### src/rtl/connect4_pkg.sv
`default_nettype none
// ======================================================================
// connect4_pkg -- Connect4 types and constants shared by turn ctrl, board
// and win checker.                                              Rev 1.0
// ======================================================================
package connect4_pkg;

  localparam int ROWS      = 6;
  localparam int COLS      = 7;
  localparam int MAX_MOVES = 42;

  typedef enum logic [1:0] {
    EMPTY = 2'b00,
    P1    = 2'b01,
    P2    = 2'b10
  } cell_t;

  typedef enum logic [2:0] {
    WAIT_MOVE = 3'd0,
    WRITE     = 3'd1,
    CHECK     = 3'd2,
    DONE      = 3'd3,
    CLEAR     = 3'd4
  } turn_state_t;

  // Lowest-index column whose bit in `full` is clear.
  function automatic logic [2:0] first_free_col(input logic [COLS-1:0] full);
    first_free_col = 3'd0;
    for (int i = COLS - 1; i >= 0; i--) begin
      if (!full[i]) first_free_col = 3'(i);
    end
  endfunction

endpackage
`default_nettype wire

### src/rtl/connect4_btn_sync.sv
`default_nettype none
// ======================================================================
// connect4_btn_sync -- 2-flop synchronizer plus rising-edge pulse for an
// asynchronous button.                                          Rev 1.0
// ======================================================================
module connect4_btn_sync (
  input  logic clk,
  input  logic rst,
  input  logic btn_i,
  output logic press_o
);

  logic meta_q;
  logic sync_q;
  logic prev_q;

  always_ff @(posedge clk or negedge rst) begin
    if (!rst) begin
      meta_q <= 1'b0;
      sync_q <= 1'b0;
      prev_q <= 1'b0;
    end else begin
      meta_q <= btn_i;
      sync_q <= meta_q;
      prev_q <= sync_q;
    end
  end

  assign press_o = sync_q & ~prev_q;

endmodule
`default_nettype wire

### src/rtl/connect4_turn_ctrl.sv
`default_nettype none
// ======================================================================
// connect4_turn_ctrl -- Connect4 turn sequencer: drop legality, board
// write, win-check trigger, timeout auto-move, draw, clear.     Rev 1.0
// ======================================================================
module connect4_turn_ctrl #(
  parameter int unsigned TURN_TIMEOUT = 500_000_000
) (
  input  logic       clk,
  input  logic       rst,
  input  logic [2:0] column,
  input  logic       load_btn,
  output logic       wr_req,
  output logic [2:0] wr_row,
  output logic [2:0] wr_col,
  output logic [1:0] wr_val,
  input  logic       wr_ack,
  output logic       clr_req,
  input  logic       clr_ack,
  output logic       chk_start,
  input  logic       chk_done,
  input  logic       chk_win,
  output logic [1:0] cur_player,
  output logic [5:0] move_count,
  output logic       illegal,
  output logic       timeout,
  output logic       game_over,
  output logic [1:0] winner
);

  import connect4_pkg::*;

  localparam int          TMR_W    = (TURN_TIMEOUT > 0) ? $clog2(TURN_TIMEOUT + 1) : 1;
  localparam logic [TMR_W-1:0] TMR_LAST = (TURN_TIMEOUT > 0) ? TMR_W'(TURN_TIMEOUT - 1) : '0;
  localparam logic        TMR_EN   = (TURN_TIMEOUT > 0);

  turn_state_t                state_q, state_d;
  logic [COLS-1:0][2:0]       heights_q, heights_d;
  logic [5:0]                 count_q, count_d;
  logic [TMR_W-1:0]           timer_q, timer_d;
  logic [2:0]                 row_q, row_d;
  logic [2:0]                 col_q, col_d;
  cell_t                      val_q, val_d;
  cell_t                      player_q, player_d;
  cell_t                      winner_q, winner_d;
  logic                       illegal_q, illegal_d;
  logic                       timeout_q, timeout_d;
  logic                       chk_start_q, chk_start_d;

  logic                       press;
  logic [COLS-1:0]            full;
  logic [7:0]                 full_ext;
  logic [2:0]                 auto_col;
  logic                       expired;

  connect4_btn_sync u_btn_sync (
    .clk     (clk),
    .rst     (rst),
    .btn_i   (load_btn),
    .press_o (press)
  );

  always_comb begin
    full = '0;
    for (int i = 0; i < COLS; i++) begin
      full[i] = (heights_q[i] == 3'(ROWS));
    end
  end

  // Column code 7 is treated as a permanently full column.
  assign full_ext = {1'b1, full};
  assign auto_col = first_free_col(full);
  assign expired  = TMR_EN && (timer_q == TMR_LAST);

  always_comb begin
    state_d     = state_q;
    heights_d   = heights_q;
    count_d     = count_q;
    timer_d     = timer_q;
    row_d       = row_q;
    col_d       = col_q;
    val_d       = val_q;
    player_d    = player_q;
    winner_d    = winner_q;
    illegal_d   = 1'b0;
    timeout_d   = 1'b0;
    chk_start_d = 1'b0;

    unique case (state_q)
      WAIT_MOVE: begin
        if (timer_q != TMR_LAST) timer_d = timer_q + TMR_W'(1);
        if (press) begin
          if (full_ext[column]) begin
            illegal_d = 1'b1;
          end else begin
            col_d   = column;
            row_d   = heights_q[column];
            val_d   = player_q;
            state_d = WRITE;
          end
        end else if (expired) begin
          timeout_d = 1'b1;
          col_d     = auto_col;
          row_d     = heights_q[auto_col];
          val_d     = player_q;
          state_d   = WRITE;
        end
      end

      WRITE: begin
        if (wr_ack) begin
          heights_d[col_q] = heights_q[col_q] + 3'd1;
          count_d          = count_q + 6'd1;
          chk_start_d      = 1'b1;
          state_d          = CHECK;
        end
      end

      // chk_done is only meaningful after the start pulse has been seen.
      CHECK: begin
        if (chk_done && !chk_start_q) begin
          if (chk_win) begin
            winner_d = player_q;
            state_d  = DONE;
          end else if (count_q == 6'(MAX_MOVES)) begin
            winner_d = EMPTY;
            state_d  = DONE;
          end else begin
            player_d = (player_q == P1) ? P2 : P1;
            timer_d  = '0;
            state_d  = WAIT_MOVE;
          end
        end
      end

      DONE: begin
        if (press) state_d = CLEAR;
      end

      CLEAR: begin
        if (clr_ack) begin
          heights_d = '0;
          count_d   = '0;
          winner_d  = EMPTY;
          player_d  = P1;
          timer_d   = '0;
          state_d   = WAIT_MOVE;
        end
      end

      default: state_d = WAIT_MOVE;
    endcase
  end

  always_ff @(posedge clk or negedge rst) begin
    if (!rst) begin
      state_q     <= WAIT_MOVE;
      heights_q   <= '0;
      count_q     <= '0;
      timer_q     <= '0;
      row_q       <= '0;
      col_q       <= '0;
      val_q       <= EMPTY;
      player_q    <= P1;
      winner_q    <= EMPTY;
      illegal_q   <= 1'b0;
      timeout_q   <= 1'b0;
      chk_start_q <= 1'b0;
    end else begin
      state_q     <= state_d;
      heights_q   <= heights_d;
      count_q     <= count_d;
      timer_q     <= timer_d;
      row_q       <= row_d;
      col_q       <= col_d;
      val_q       <= val_d;
      player_q    <= player_d;
      winner_q    <= winner_d;
      illegal_q   <= illegal_d;
      timeout_q   <= timeout_d;
      chk_start_q <= chk_start_d;
    end
  end

  assign wr_req     = (state_q == WRITE);
  assign clr_req    = (state_q == CLEAR);
  assign game_over  = (state_q == DONE);
  assign wr_row     = row_q;
  assign wr_col     = col_q;
  assign wr_val     = val_q;
  assign cur_player = player_q;
  assign winner     = winner_q;
  assign move_count = count_q;
  assign illegal    = illegal_q;
  assign timeout    = timeout_q;
  assign chk_start  = chk_start_q;

endmodule
`default_nettype wire

### config.mk
export PLATFORM = asap7
export DESIGN_NAME = connect4_turn_ctrl
export DESIGN_NICKNAME = d
export VERILOG_FILES = /design/src/rtl/connect4_pkg.sv /design/src/rtl/connect4_btn_sync.sv /design/src/rtl/connect4_turn_ctrl.sv
export SDC_FILE = /design/constraint.sdc
export NUM_CORES = 1
export LEC_CHECK = 0
export BUFFER_PORTS_ARGS = -buffer_cell BUFx4_ASAP7_75t_R
export CAP_MARGIN = 0
export CORE_ASPECT_RATIO = 0.6
export CORE_MARGIN = 1
export CORE_UTILIZATION = 35
export CORNER = WC
export CTS_BUF_LIST = BUFx8_ASAP7_75t_R BUFx16f_ASAP7_75t_R
export CTS_CLUSTER_SIZE = 16
export DETAILED_ROUTE_END_ITERATION = 10
export PLACE_DENSITY_LB_ADDON = 0.25
export SLEW_MARGIN = 20
export SYNTH_ARGS = -nofsm -noshare
export SYNTH_HDL_FRONTEND = slang
export SYNTH_SLANG_ARGS = --single-unit
export TNS_END_PERCENT = 30
### constraint.sdc
# times in ps, capacitances in fF
create_clock -name clk -period 700 [get_ports clk]
set_input_delay 105 -clock clk [delete_from_list [all_inputs] [get_ports clk]]
set_output_delay 105 -clock clk [all_outputs]
set_load 1 [all_outputs]
Word level (Yosys, flattened, before mapping)

Cells that the tools add are included.

Eq/ne operators: 26
Muxes and demuxes: 68
Order comparisons: 4
Bitwise logic cells: 2
Add/sub/neg operators: 3
Reductions and logical operators: 14

Operator list:

| cell                  | number |
|---|---|
| $mux 29               | 5 |
| $pmux 29 s3           | 1 |
| $mux 3                | 24 |
| $mux 21               | 2 |
| $pmux 21 s2           | 1 |
| $add 29x1->29 const B | 1 |
| $eq 29x29->1 const B  | 1 |
| $ne 29x29->1 const B  | 1 |
| $mux 2                | 14 |
| $bmux 3 s3            | 3 |
| $eq 3x3->1 const B    | 8 |
| $bwmux 21             | 1 |
| $pmux 3 s5            | 1 |
| $lt 3x4->1 const B    | 3 |
| $mux 6                | 2 |
| $pmux 6 s2            | 1 |
| $reduce_and 6->1      | 2 |
| $ne 2x2->1 const B    | 5 |
| $demux 3 s3           | 1 |
| $mux 1                | 9 |
| $ne 3x3->1 const B    | 3 |
| $pmux 2 s2            | 2 |
| $add 6x1->6 const B   | 1 |
| $eq 3x2->1 const B    | 2 |
| other kinds (17)      | 23 |

Bits of input ports: 10
Register bits: 77
Logic and storage cells: 138
Output and inout port bits: 24

Depth between registers and ports, before layout

Gate-level depths: netlist (run 1).

Depth in word-level cells: 12
Depth in mapped cells: 9

Cells and area by module

A second synthesis (run 1) with hierarchy kept.

Cells, all modules: 551
Area, all modules: 73.279 um2

By module, submodules not included:

| module             | area each (um2) | times used | cells each | sequential area each (um2) |
|---|---|---|---|---|
| connect4_turn_ctrl | 71.821          | 1          | 544        | 28.052 |
| connect4_btn_sync  | 1.458           | 1          | 7          | 1.137 |

Worst setup path after synthesis (run 1)

No wires, ideal clock.

Path kind: register to register
From: register timer_q[0]
To: register timer_q[19]
Cell stages (with the launch flop): 8
Required time: 664.7 ps
Path slack: 133.8 ps
Arrival: 530.8 ps
Cells stage by stage: DFFASRHQNx1 -> OR4x2 -> OR3x2 -> OR4x2 -> OR2x2 -> OR4x1 -> NAND2x1 -> AND3x2

Cells in the longest elaborated chain, start to end: 3

RTL lines:

| what                                                   | line                      | source |
|---|---|---|
| start, declared                                        | connect4_turn_ctrl.sv:40  | `logic [TMR_W-1:0] timer_q, timer_d;` |
| start signal, assigned                                 | connect4_turn_ctrl.sv:173 | `timer_q <= timer_d;` |
| $add 29x1->29 / $ne 29x29->1 (equally long branches)   | connect4_turn_ctrl.sv:91  | `if (timer_q != TMR_LAST) timer_d = timer_q + TMR_W'(1);` |
| $mux 29 / $ne 2x2->1 (equally long branches)           | -                         |  |
| $pmux 29 s3 / $reduce_and 6->1 (equally long branches) | -                         |  |

Parallel ways exist; a longest one is shown, timed or not. The select of a mux whose other input is x is not followed.
A chain may end at the register's enable or synchronous reset.

Worst setup path in the final report (run 1)

From: register timer_q[0]
To: register timer_q[24]

The elaborated chain is that of the path after synthesis.

==> impl_metrics.ini, run 1 <==
[worst_setup_path]
slowest_stage = DFFASRHQNx1
r2r_end = timer_q[24]$_DFFE_PN0P_
r2r_cells = 7
criticalPathCategory = flop to flop
critPathMaxStageDelay_ps = 122
cp.required_ps = 748
cpMostUsedCell = OR3x1
crit_fanout = 17
cp.arrival_ps = 670
critPathCaptureType = flop
cp_cell_sequence = OR4x2 -> OR3x1 -> OR5x1 -> NAND2x1 -> BUFx6f -> OR3x1 -> AND3x1
critPathLaunchType = flop
r2r_start = timer_q[0]$_DFFE_PN0P_
ff2ff_setup_slack_ps = 78

[timing]
finalSetupViolCount = 0
rsz0062_at_grt = false
finalCritPeriodShare_pct = 88.9
max_freq_ghz = 1.61
fin_tns_setup_ps = 0
slew_violations = 0
slew_headroom_pct = 27.8
skew_ps = 5.97
period_needed_ps = 622
hold_violations = 0
tightestPinTransition_ps = 231

[pwr]
power_uw = 564
power_density_mw_per_mm2 = 6680
leakage_uw = 0.805
max-vdd-ir-drop_v = 0.00225

[synthesis]
syn_avg_cell_area_um2 = 0.135
syn_area_um2 = 74.0
ys_warn_count = 1
synth_top_area_share_pct = 39.5
synth_seq_cells = 77
ys_async_sr_fraction_pct = 100
syn_inst = 549
ys_top_cells_by_count = 77 x DFFASRHQNx1, 69 x INVx1, 41 x OR3x1, 35 x NAND2x1, 33 x AO21x1
synth_largest_area_cell = DFFASRHQNx1
synth.most_common_cell = DFFASRHQNx1
synthTopCellsByArea = DFFASRHQNx1 39%, OR3x1 4.8%, OAI22x1 4.5%
synth_cell_types = 40
synth_ff_type = DFFASRHQNx1
yosysSeqAreaShare_pct = 39.5

[clock_network]
post_cts_resized = 0
cts_tree = built
clock_latency_ps = 79
cts.sinks = 77
clockBufferDepth = 2
postCtsSetupBuffers = 0
htreeDepth = 3
cts_made_buffers = 9
root_buffer = BUFx8
clk_pin_slew_worst_paths_ps = 26
hold_buffers = 0

[placement]
port_buffers = 33
dp_cells = 723
place_congestion = 0.582
hpwl_mm = 1.35
postPlaceCellArea_um2 = 81.8

[finish]
final_cells = 739
drive_gt1_share_pct = 24.5
nFillCells = 1052
final_core_util_pct = 40.7
area_growth_pct = 14.2
diodes = 0
nets = 662
fin_area_um2 = 84.4

[floorplanning]
fp.dieH_um = 13.3
start_util_pct = 35.7
coreArea_um2 = 207
die-width_um = 20.8
die_area_um2 = 275
pin_count = 34
rows = 41

[drt]
wl_m2_um = 800
routed_wl_mm = 1.76
drt_first_pass_iters = 4
vias = 5952
wl_per_cell_um = 2.37
vias_per_cell = 8.05
drc_errors = 0
ant_nets = 0
routed-wl-m3_um = 699
wl_m4_um = 228
drtIter0Drc = 162

[job]
drv_cap = 0

[outcome]
status = completed

[min_path]
hold_depth = 1
hold_path_end = u_btn_sync.meta_q$_DFF_PN0_
hold_class = input port to flop
hp-start = load_btn

[global_routing]
grt-ovfl-total = 0
grt_max_degree = 59
grt_pass1_vias = 5018
track_usage_pct = 7.78
grt_pass1_wl_mm = 2.73
-- metrics by stage --
step	setup slack (ps)	hold WS, ps
2_1_floorplan	134	62.2
3_5_place_dp	86.0	70.1
5_1_grt	65.1	34.1
3_3_place_gp	100	76.9
4_1_cts	82.5	36.2
6_report	77.6	39.0
-- flip-flops by register name, indices dropped and copies added, names as in the netlist --
register / count
u_btn_sync.prev_q: 1
wr_val: 2
chk_start: 1
move_count: 6
timer_q: 29
state_q: 3
heights_q: 21
illegal: 1
u_btn_sync.meta_q: 1
u_btn_sync.sync_q: 1
winner: 2
wr_col: 3
cur_player: 2
timeout: 1
wr_row: 3
-- layout by cell type, fill, tap and decap left out, types with 7 or more instances in the layout --
cell and instances:
OA211x2 22, AO21x1 33, OR2x2 11, OAI22x1 23, AO32x1 7, OAI21x1 19
OR5x1 7, BUFx2 11, OA21x2 27, BUFx8 9, AND3x1 29, OR4x1 14
NOR2x1 14, AOI211x1 7, NAND2x1 35, BUFx4 33, AND2x2 18, INVx1 69
TIEHIx1 77, OR3x1 41, AND4x1 14, AOI21x1 16, DFFASRHQNx1 77
-- routing by layer --
metal / vias to the layer above / share of wire, % / GRT usage, %
M7: - / 0 / 0
M6: 0 / 0 / 0
M5: 0 / 1.5 / 1.46
M4: 31 / 13 / 2.63
M3: 485 / 40 / 12.4
M2: 3334 / 46 / 22.1
M1: 2102 / - / -
-- cells by family after synthesis --
group,share of synthesized area [%]
and+or+nand+nor,26.3
AOI/OAI and AO/OA,26.0
buffers and inverters,7.13
DFF,39.5
xor gates and xnor gates,1.08
other,0.0591
-- worst max-delay path, delay by kind of cell, from the launching register on --
kind / cells / cell delay (ps)
AND/OR/NAND/NOR: 6 / 407
buffers and inverters: 1 / 57
flip-flops: 1 / 122
-- where the power goes --
group / internal, uW / leakage [uW] / switching [uW] / total (uW)
logic: 138 / 0.593 / 160 / 298
registers: 135 / 0.171 / 48.0 / 183
clock network: 39.3 / 0.0414 / 42.8 / 82.1
total: 312 / 0.805 / 251 / 564
-- worst max-delay path by stage --
| stage | depth (start not counted) | slack (ps) | start | to |
|---|---|---|---|---|
| detailed placement | 7 | 86 | timer_q[0]$_DFFE_PN0P_ | timer_q[24]$_DFFE_PN0P_ |
| global placement | 7 | 100 | timer_q[0]$_DFFE_PN0P_ | timer_q[24]$_DFFE_PN0P_ |
| global route | 7 | 65 | timer_q[0]$_DFFE_PN0P_ | timer_q[24]$_DFFE_PN0P_ |
| CTS | 7 | 83 | timer_q[0]$_DFFE_PN0P_ | timer_q[24]$_DFFE_PN0P_ |
| finish | 7 | 78 | timer_q[0]$_DFFE_PN0P_ | timer_q[24]$_DFFE_PN0P_ |
| floorplan | 7 | 134 | timer_q[0]$_DFFE_PN0P_ | timer_q[19]$_DFFE_PN0P_ |
-- cell type report --
cell class,instances,area [um^2],share of cell area [%]
Multi-Input combinational cell,373,39.5,46.7
Tap cell,82,2.39,2.83
Timing Repair Buffer,45,4.32,5.11
Sequential cell,77,29.2,34.6
Inverter,69,3.02,3.57
Clock buffer,9,1.57,1.86
Tie cell,77,3.37,3.99
Clock inverter,7,1.12,1.33
Note: power is estimated with default switching activity, not from simulation.
==> run 2: changes to the inputs <==
--- a/config.mk
+++ b/config.mk
@@ -14,6 +14,7 @@
 export CTS_BUF_LIST = BUFx8_ASAP7_75t_R BUFx16f_ASAP7_75t_R
 export CTS_CLUSTER_SIZE = 16
 export DETAILED_ROUTE_END_ITERATION = 10
+export GPL_TIMING_DRIVEN = 0
 export PLACE_DENSITY_LB_ADDON = 0.25
 export SLEW_MARGIN = 20
 export SYNTH_ARGS = -nofsm -noshare
==> run 2 against run 1 <==
Global-route usage grew 0.083 points. Maximum frequency is 2.6% higher. Sequential cell count is the same. Routed wire length grew 2.8%. Worst hold slack worse by 2.8 ps. Largest cell class unchanged. Largest power group unchanged.
==> impl_metrics.ini, run 2 (synthesis results as in run 1) <==
[drt]
drt_first_pass_iters = 4
drc_errors = 0
wl_per_cell_um = 2.39
wl_m4_um = 224
vias_per_cell = 7.91
wl_m2_um = 800
routed_wl_mm = 1.81
ant_nets = 0
vias = 5981
top_layer = M5
drtIter0Drc = 140
routed-wl-m3_um = 752

[timing]
tightestPinTransition_ps = 160
hold_violations = 0
fin_tns_setup_ps = 0
finalCritPeriodShare_pct = 86.7
rsz0062_at_grt = false
skew_ps = 5.15
max_freq_ghz = 1.65
slew_headroom_pct = 50.2
slew_violations = 0
finalSetupViolCount = 0
period_needed_ps = 607
fin_ws_ps = 93.3

[worst_setup_path]
critPathCaptureType = flop
r2r_start = timer_q[0]$_DFFE_PN0P_
cp.arrival_ps = 656
criticalPathCategory = flop to flop
cp.required_ps = 749
critPathLaunchType = flop
ff2ff_setup_slack_ps = 93
r2r_end = timer_q[7]$_DFFE_PN0P_
crit_fanout = 10
r2r_cells = 7

[finish]
largest_register = timer_q
diodes = 0
final_cells = 756
nFillCells = 1024
drive_gt1_share_pct = 26.4
area_growth_pct = 16.3
largest_reg_flops = 29
fin_area_um2 = 86.0
nets = 679
final_cell_mix = 77 x DFFASRHQNx1, 77 x TIEHIx1, 69 x INVx1

[floorplanning]
die_area_um2 = 275
coreArea_um2 = 207
die-width_um = 20.8
rows = 41
start_util_pct = 35.7
fp.dieH_um = 13.3
pin_count = 34

[placement]
dp_cells = 740
port_buffers = 31
hpwl_mm = 1.38
place_congestion = 0.560
postPlaceCellArea_um2 = 83.5
place_ws_ps = 102

[clock_network]
root_buffer = BUFx8
cts_tree = built
clk_pin_slew_worst_paths_ps = 25
cts_made_buffers = 9
cts.sinks = 77
clockBufferDepth = 2
postCtsSetupBuffers = 0
hold_buffers = 0
post_cts_resized = 0
htreeDepth = 3
clock_latency_ps = 79

[min_path]
hold_class = input port to async pin

[global_routing]
grt_pass1_vias = 5173
grt_pass1_wl_mm = 2.75
grt-ovfl-total = 0
grt_max_degree = 32
track_usage_pct = 7.86

[pwr]
leakage_uw = 0.849
max-vdd-ir-drop_v = 0.00222
power_uw = 570
power_density_mw_per_mm2 = 6630

[outcome]
status = completed

[job]
drv_cap = 0
## run 2: changes by cell type in the layout (fill, tap and decap cells not counted), sizes merged
cell | before | now
BUF | 54 | 72
CKINVDC | 2 | 1
## run 2: how the worst max path moves through the flow
stage | slack [ps] | endpoint | from | cells after the start
after CTS | 101 | timer_q[12]$_DFFE_PN0P_ | timer_q[0]$_DFFE_PN0P_ | 7
final | 93 | timer_q[7]$_DFFE_PN0P_ | timer_q[0]$_DFFE_PN0P_ | 7
after global routing | 79 | timer_q[18]$_DFFE_PN0P_ | timer_q[0]$_DFFE_PN0P_ | 7
after global placement | 106 | timer_q[19]$_DFFE_PN0P_ | timer_q[0]$_DFFE_PN0P_ | 7
after detailed placement | 102 | timer_q[3]$_DFFE_PN0P_ | timer_q[0]$_DFFE_PN0P_ | 7
after floorplan | 134 | timer_q[19]$_DFFE_PN0P_ | timer_q[0]$_DFFE_PN0P_ | 7
## run 2: area by class of cell
cell class / instances / area (um^2) / area share, %
plain buffers: 29 / 2.26 / 2.63
clock inverters: 6 / 0.758 / 0.882
well taps: 82 / 2.39 / 2.78
flip-flops and latches: 77 / 29.2 / 33.9
repair buffers: 33 / 3.81 / 4.42
multi-input cells: 373 / 39.5 / 45.9
inverters: 69 / 3.02 / 3.51
tie cells: 77 / 3.37 / 3.92
clock buffers: 10 / 1.75 / 2.03
## run 2: worst max-delay path: stages, from the launching register on
cell and delay, ps:
DFFASRHQNx1 123, OR4x2 99, OR3x1 78, OR5x1 93, NAND2x1 49, BUFx3 62
AO21x1 35, OA21x2 30
## run 2: metrics by stage
| step | util (%) | hold WS, ps |
|---|---|---|
| floorplan | - | 62.2 |
| global placement | 39.9 | 73.4 |
| detailed placement | 40.3 | 70.9 |
| CTS | 41.5 | 36.9 |
| global route | 41.5 | 35.7 |
| finish | 41.5 | 36.2 |
## run 2: power by group
part	internal, uW	switching (uW)	leakage [uW]	total [uW]
combinational	142	161	0.636	304
sequential	135	48.4	0.171	184
clock	41.6	40.6	0.0420	82.3
## run 2: layer usage
metal,vias to the layer above,GRT usage [%]
M1,2136,-
M2,3386,21.7
M3,429,13.0
M4,30,2.77
M5,0,1.52
M6,0,0
M7,-,0
==> run 3: changes to the inputs <==
--- a/config.mk
+++ b/config.mk
@@ -16,6 +16,7 @@
 export DETAILED_ROUTE_END_ITERATION = 10
 export GPL_TIMING_DRIVEN = 0
 export PLACE_DENSITY_LB_ADDON = 0.25
+export RECOVER_POWER = 25
 export SLEW_MARGIN = 20
 export SYNTH_ARGS = -nofsm -noshare
 export SYNTH_HDL_FRONTEND = slang
==> run 3 against run 2 <==
Clock skew unchanged. Routed wire length about the same. Largest cell class unchanged. Cell area decreased by 0.32%. Setup slack unchanged. Critical endpoint unchanged.
==> impl_metrics.ini, run 3 (synthesis results as in run 1) <==
[clock_network]
hold_buffers = 0
post_cts_resized = 0
postCtsSetupBuffers = 0
clk_pin_slew_worst_paths_ps = 25
cts.sinks = 77
clockBufferDepth = 2
root_buffer = BUFx8
htreeDepth = 3
cts_tree = built
cts_made_buffers = 9
clock_latency_ps = 79

[floorplanning]
fp.dieH_um = 13.3
die_area_um2 = 275
start_util_pct = 35.7
coreArea_um2 = 207
rows = 41
pin_count = 34
die-width_um = 20.8

[drt]
drt_first_pass_iters = 4
drtIter0Drc = 140
ant_nets = 0
routed_wl_mm = 1.81
vias = 5981
drc_errors = 0
wl_per_cell_um = 2.39
vias_per_cell = 7.91

[worst_setup_path]
cp.required_ps = 749
r2r_end = timer_q[7]$_DFFE_PN0P_
r2r_cells = 7
crit_end = timer_q[7]$_DFFE_PN0P_
slowest_stage = DFFASRHQNx1
critPathMaxStageDelay_ps = 123
ff2ff_setup_slack_ps = 93
cp.arrival_ps = 656
critPathCaptureType = flop
r2r_start = timer_q[0]$_DFFE_PN0P_
critPathLaunchType = flop
crit_fanout = 10
criticalPathCategory = flop to flop
path_buf_inv = 1
cp_top_family = simple AND/OR/NAND/NOR gates
cp_cell_sequence = OR4x2 -> OR3x1 -> OR5x1 -> NAND2x1 -> BUFx3 -> AO21x1 -> OA21x2
crit_start = timer_q[0]$_DFFE_PN0P_
worst-path-stages = 7

[placement]
place_congestion = 0.560
dp_cells = 740
hpwl_mm = 1.38
port_buffers = 31

[timing]
hold_violations = 0
finalSetupViolCount = 0
tightestPinTransition_ps = 192
skew_ps = 5.15
max_freq_ghz = 1.65
period_needed_ps = 607
fin_tns_setup_ps = 0
slew_violations = 0
slew_headroom_pct = 40.0
finalCritPeriodShare_pct = 86.7
rsz0062_at_grt = false

[finish]
diodes = 0
final_cell_mix = 77 x DFFASRHQNx1, 77 x TIEHIx1, 69 x INVx1
final_cells = 756
area_growth_pct = 15.9
drive_gt1_share_pct = 26.4
nets = 679
largest_reg_flops = 29
largest_register = timer_q

[pwr]
p_sw_uw = 250
comb_power_share_pct = 53.3
leakage_uw = 0.842
pwr-share-seq_pct = 32.2
p_int_uw = 319
switching_share_pct = 43.9
max-vdd-ir-drop_v = 0.00222
clkPwrFrac_pct = 14.4
power_density_mw_per_mm2 = 6650

[job]
drv_cap = 0

[global_routing]
grt_pass1_vias = 5173
grt-ovfl-total = 0
grt_pass1_wl_mm = 2.75
track_usage_pct = 7.86
grt_max_degree = 32

[outcome]
status = completed

[min_path]
hold_class = input port to flop
[run 3: through the flow]
stage                     total power, uW  hold WS (ps)  util (%)  area (um^2)  worst slack [ps]
final                                 570          40.2      41.3         85.7              93.3
after CTS                             569          36.9      41.5         86.0               101
after global placement                481          73.4      39.9         82.9               106
after global routing                  591          35.7      41.3         85.7              79.0
after floorplan                       412          62.2         -         77.3               134
after detailed placement              486          70.9      40.3         83.5               102
[run 3: worst min-delay path by stage]
stage / from / end / slack, ps / cells after the start
floorplan: rst / cur_player[0]$_DFFE_PN1P_ / 62 / 0
global placement: u_btn_sync.meta_q$_DFF_PN0_ / u_btn_sync.sync_q$_DFF_PN0_ / 73 / 1
detailed placement: u_btn_sync.meta_q$_DFF_PN0_ / u_btn_sync.sync_q$_DFF_PN0_ / 71 / 1
CTS: rst / timer_q[1]$_DFFE_PN0P_ / 37 / 1
global route: load_btn / u_btn_sync.meta_q$_DFF_PN0_ / 36 / 1
finish: load_btn / u_btn_sync.meta_q$_DFF_PN0_ / 40 / 1
[run 3: layout make-up]
type	count	area (um^2)
Clock inverter	6	0.758
Timing Repair Buffer	33	3.53
Sequential cell	77	29.2
Fill cell	1026	122
Tie cell	77	3.37
Multi-Input combinational cell	373	39.5
Buffer	29	2.26
Tap cell	82	2.39
Inverter	69	3.02
Clock buffer	10	1.75
[run 3: per-layer routing]
metal  vias up  wire length [um]  global-route usage [%]
M7           -                 0                       0
M6           0                 0                       0
M5           0                28                    1.52
M4          30               224                    2.77
M3         429               752                    13.0
M2        3386               801                    21.7
M1        2136                 -                       -
[run 3: worst register-to-register path, stage by stage, from the launching register on]
cell and delay (ps):
DFFASRHQNx1 123, OR4x2 100, OR3x1 79, OR5x1 94
NAND2x1 49, BUFx3 63, AO21x1 40, OA21x2 30
[run 3: power groups by stage]
| stage | clock network [uW] | registers (uW) | logic (uW) |
|---|---|---|---|
| 2_1_floorplan | 0 | 172 | 240 |
| 3_3_place_gp | 0 | 184 | 297 |
| 3_5_place_dp | 0 | 184 | 302 |
| 4_1_cts | 83.6 | 182 | 303 |
| 5_1_grt | 86.9 | 186 | 319 |
| 6_report | 82.3 | 184 | 304 |
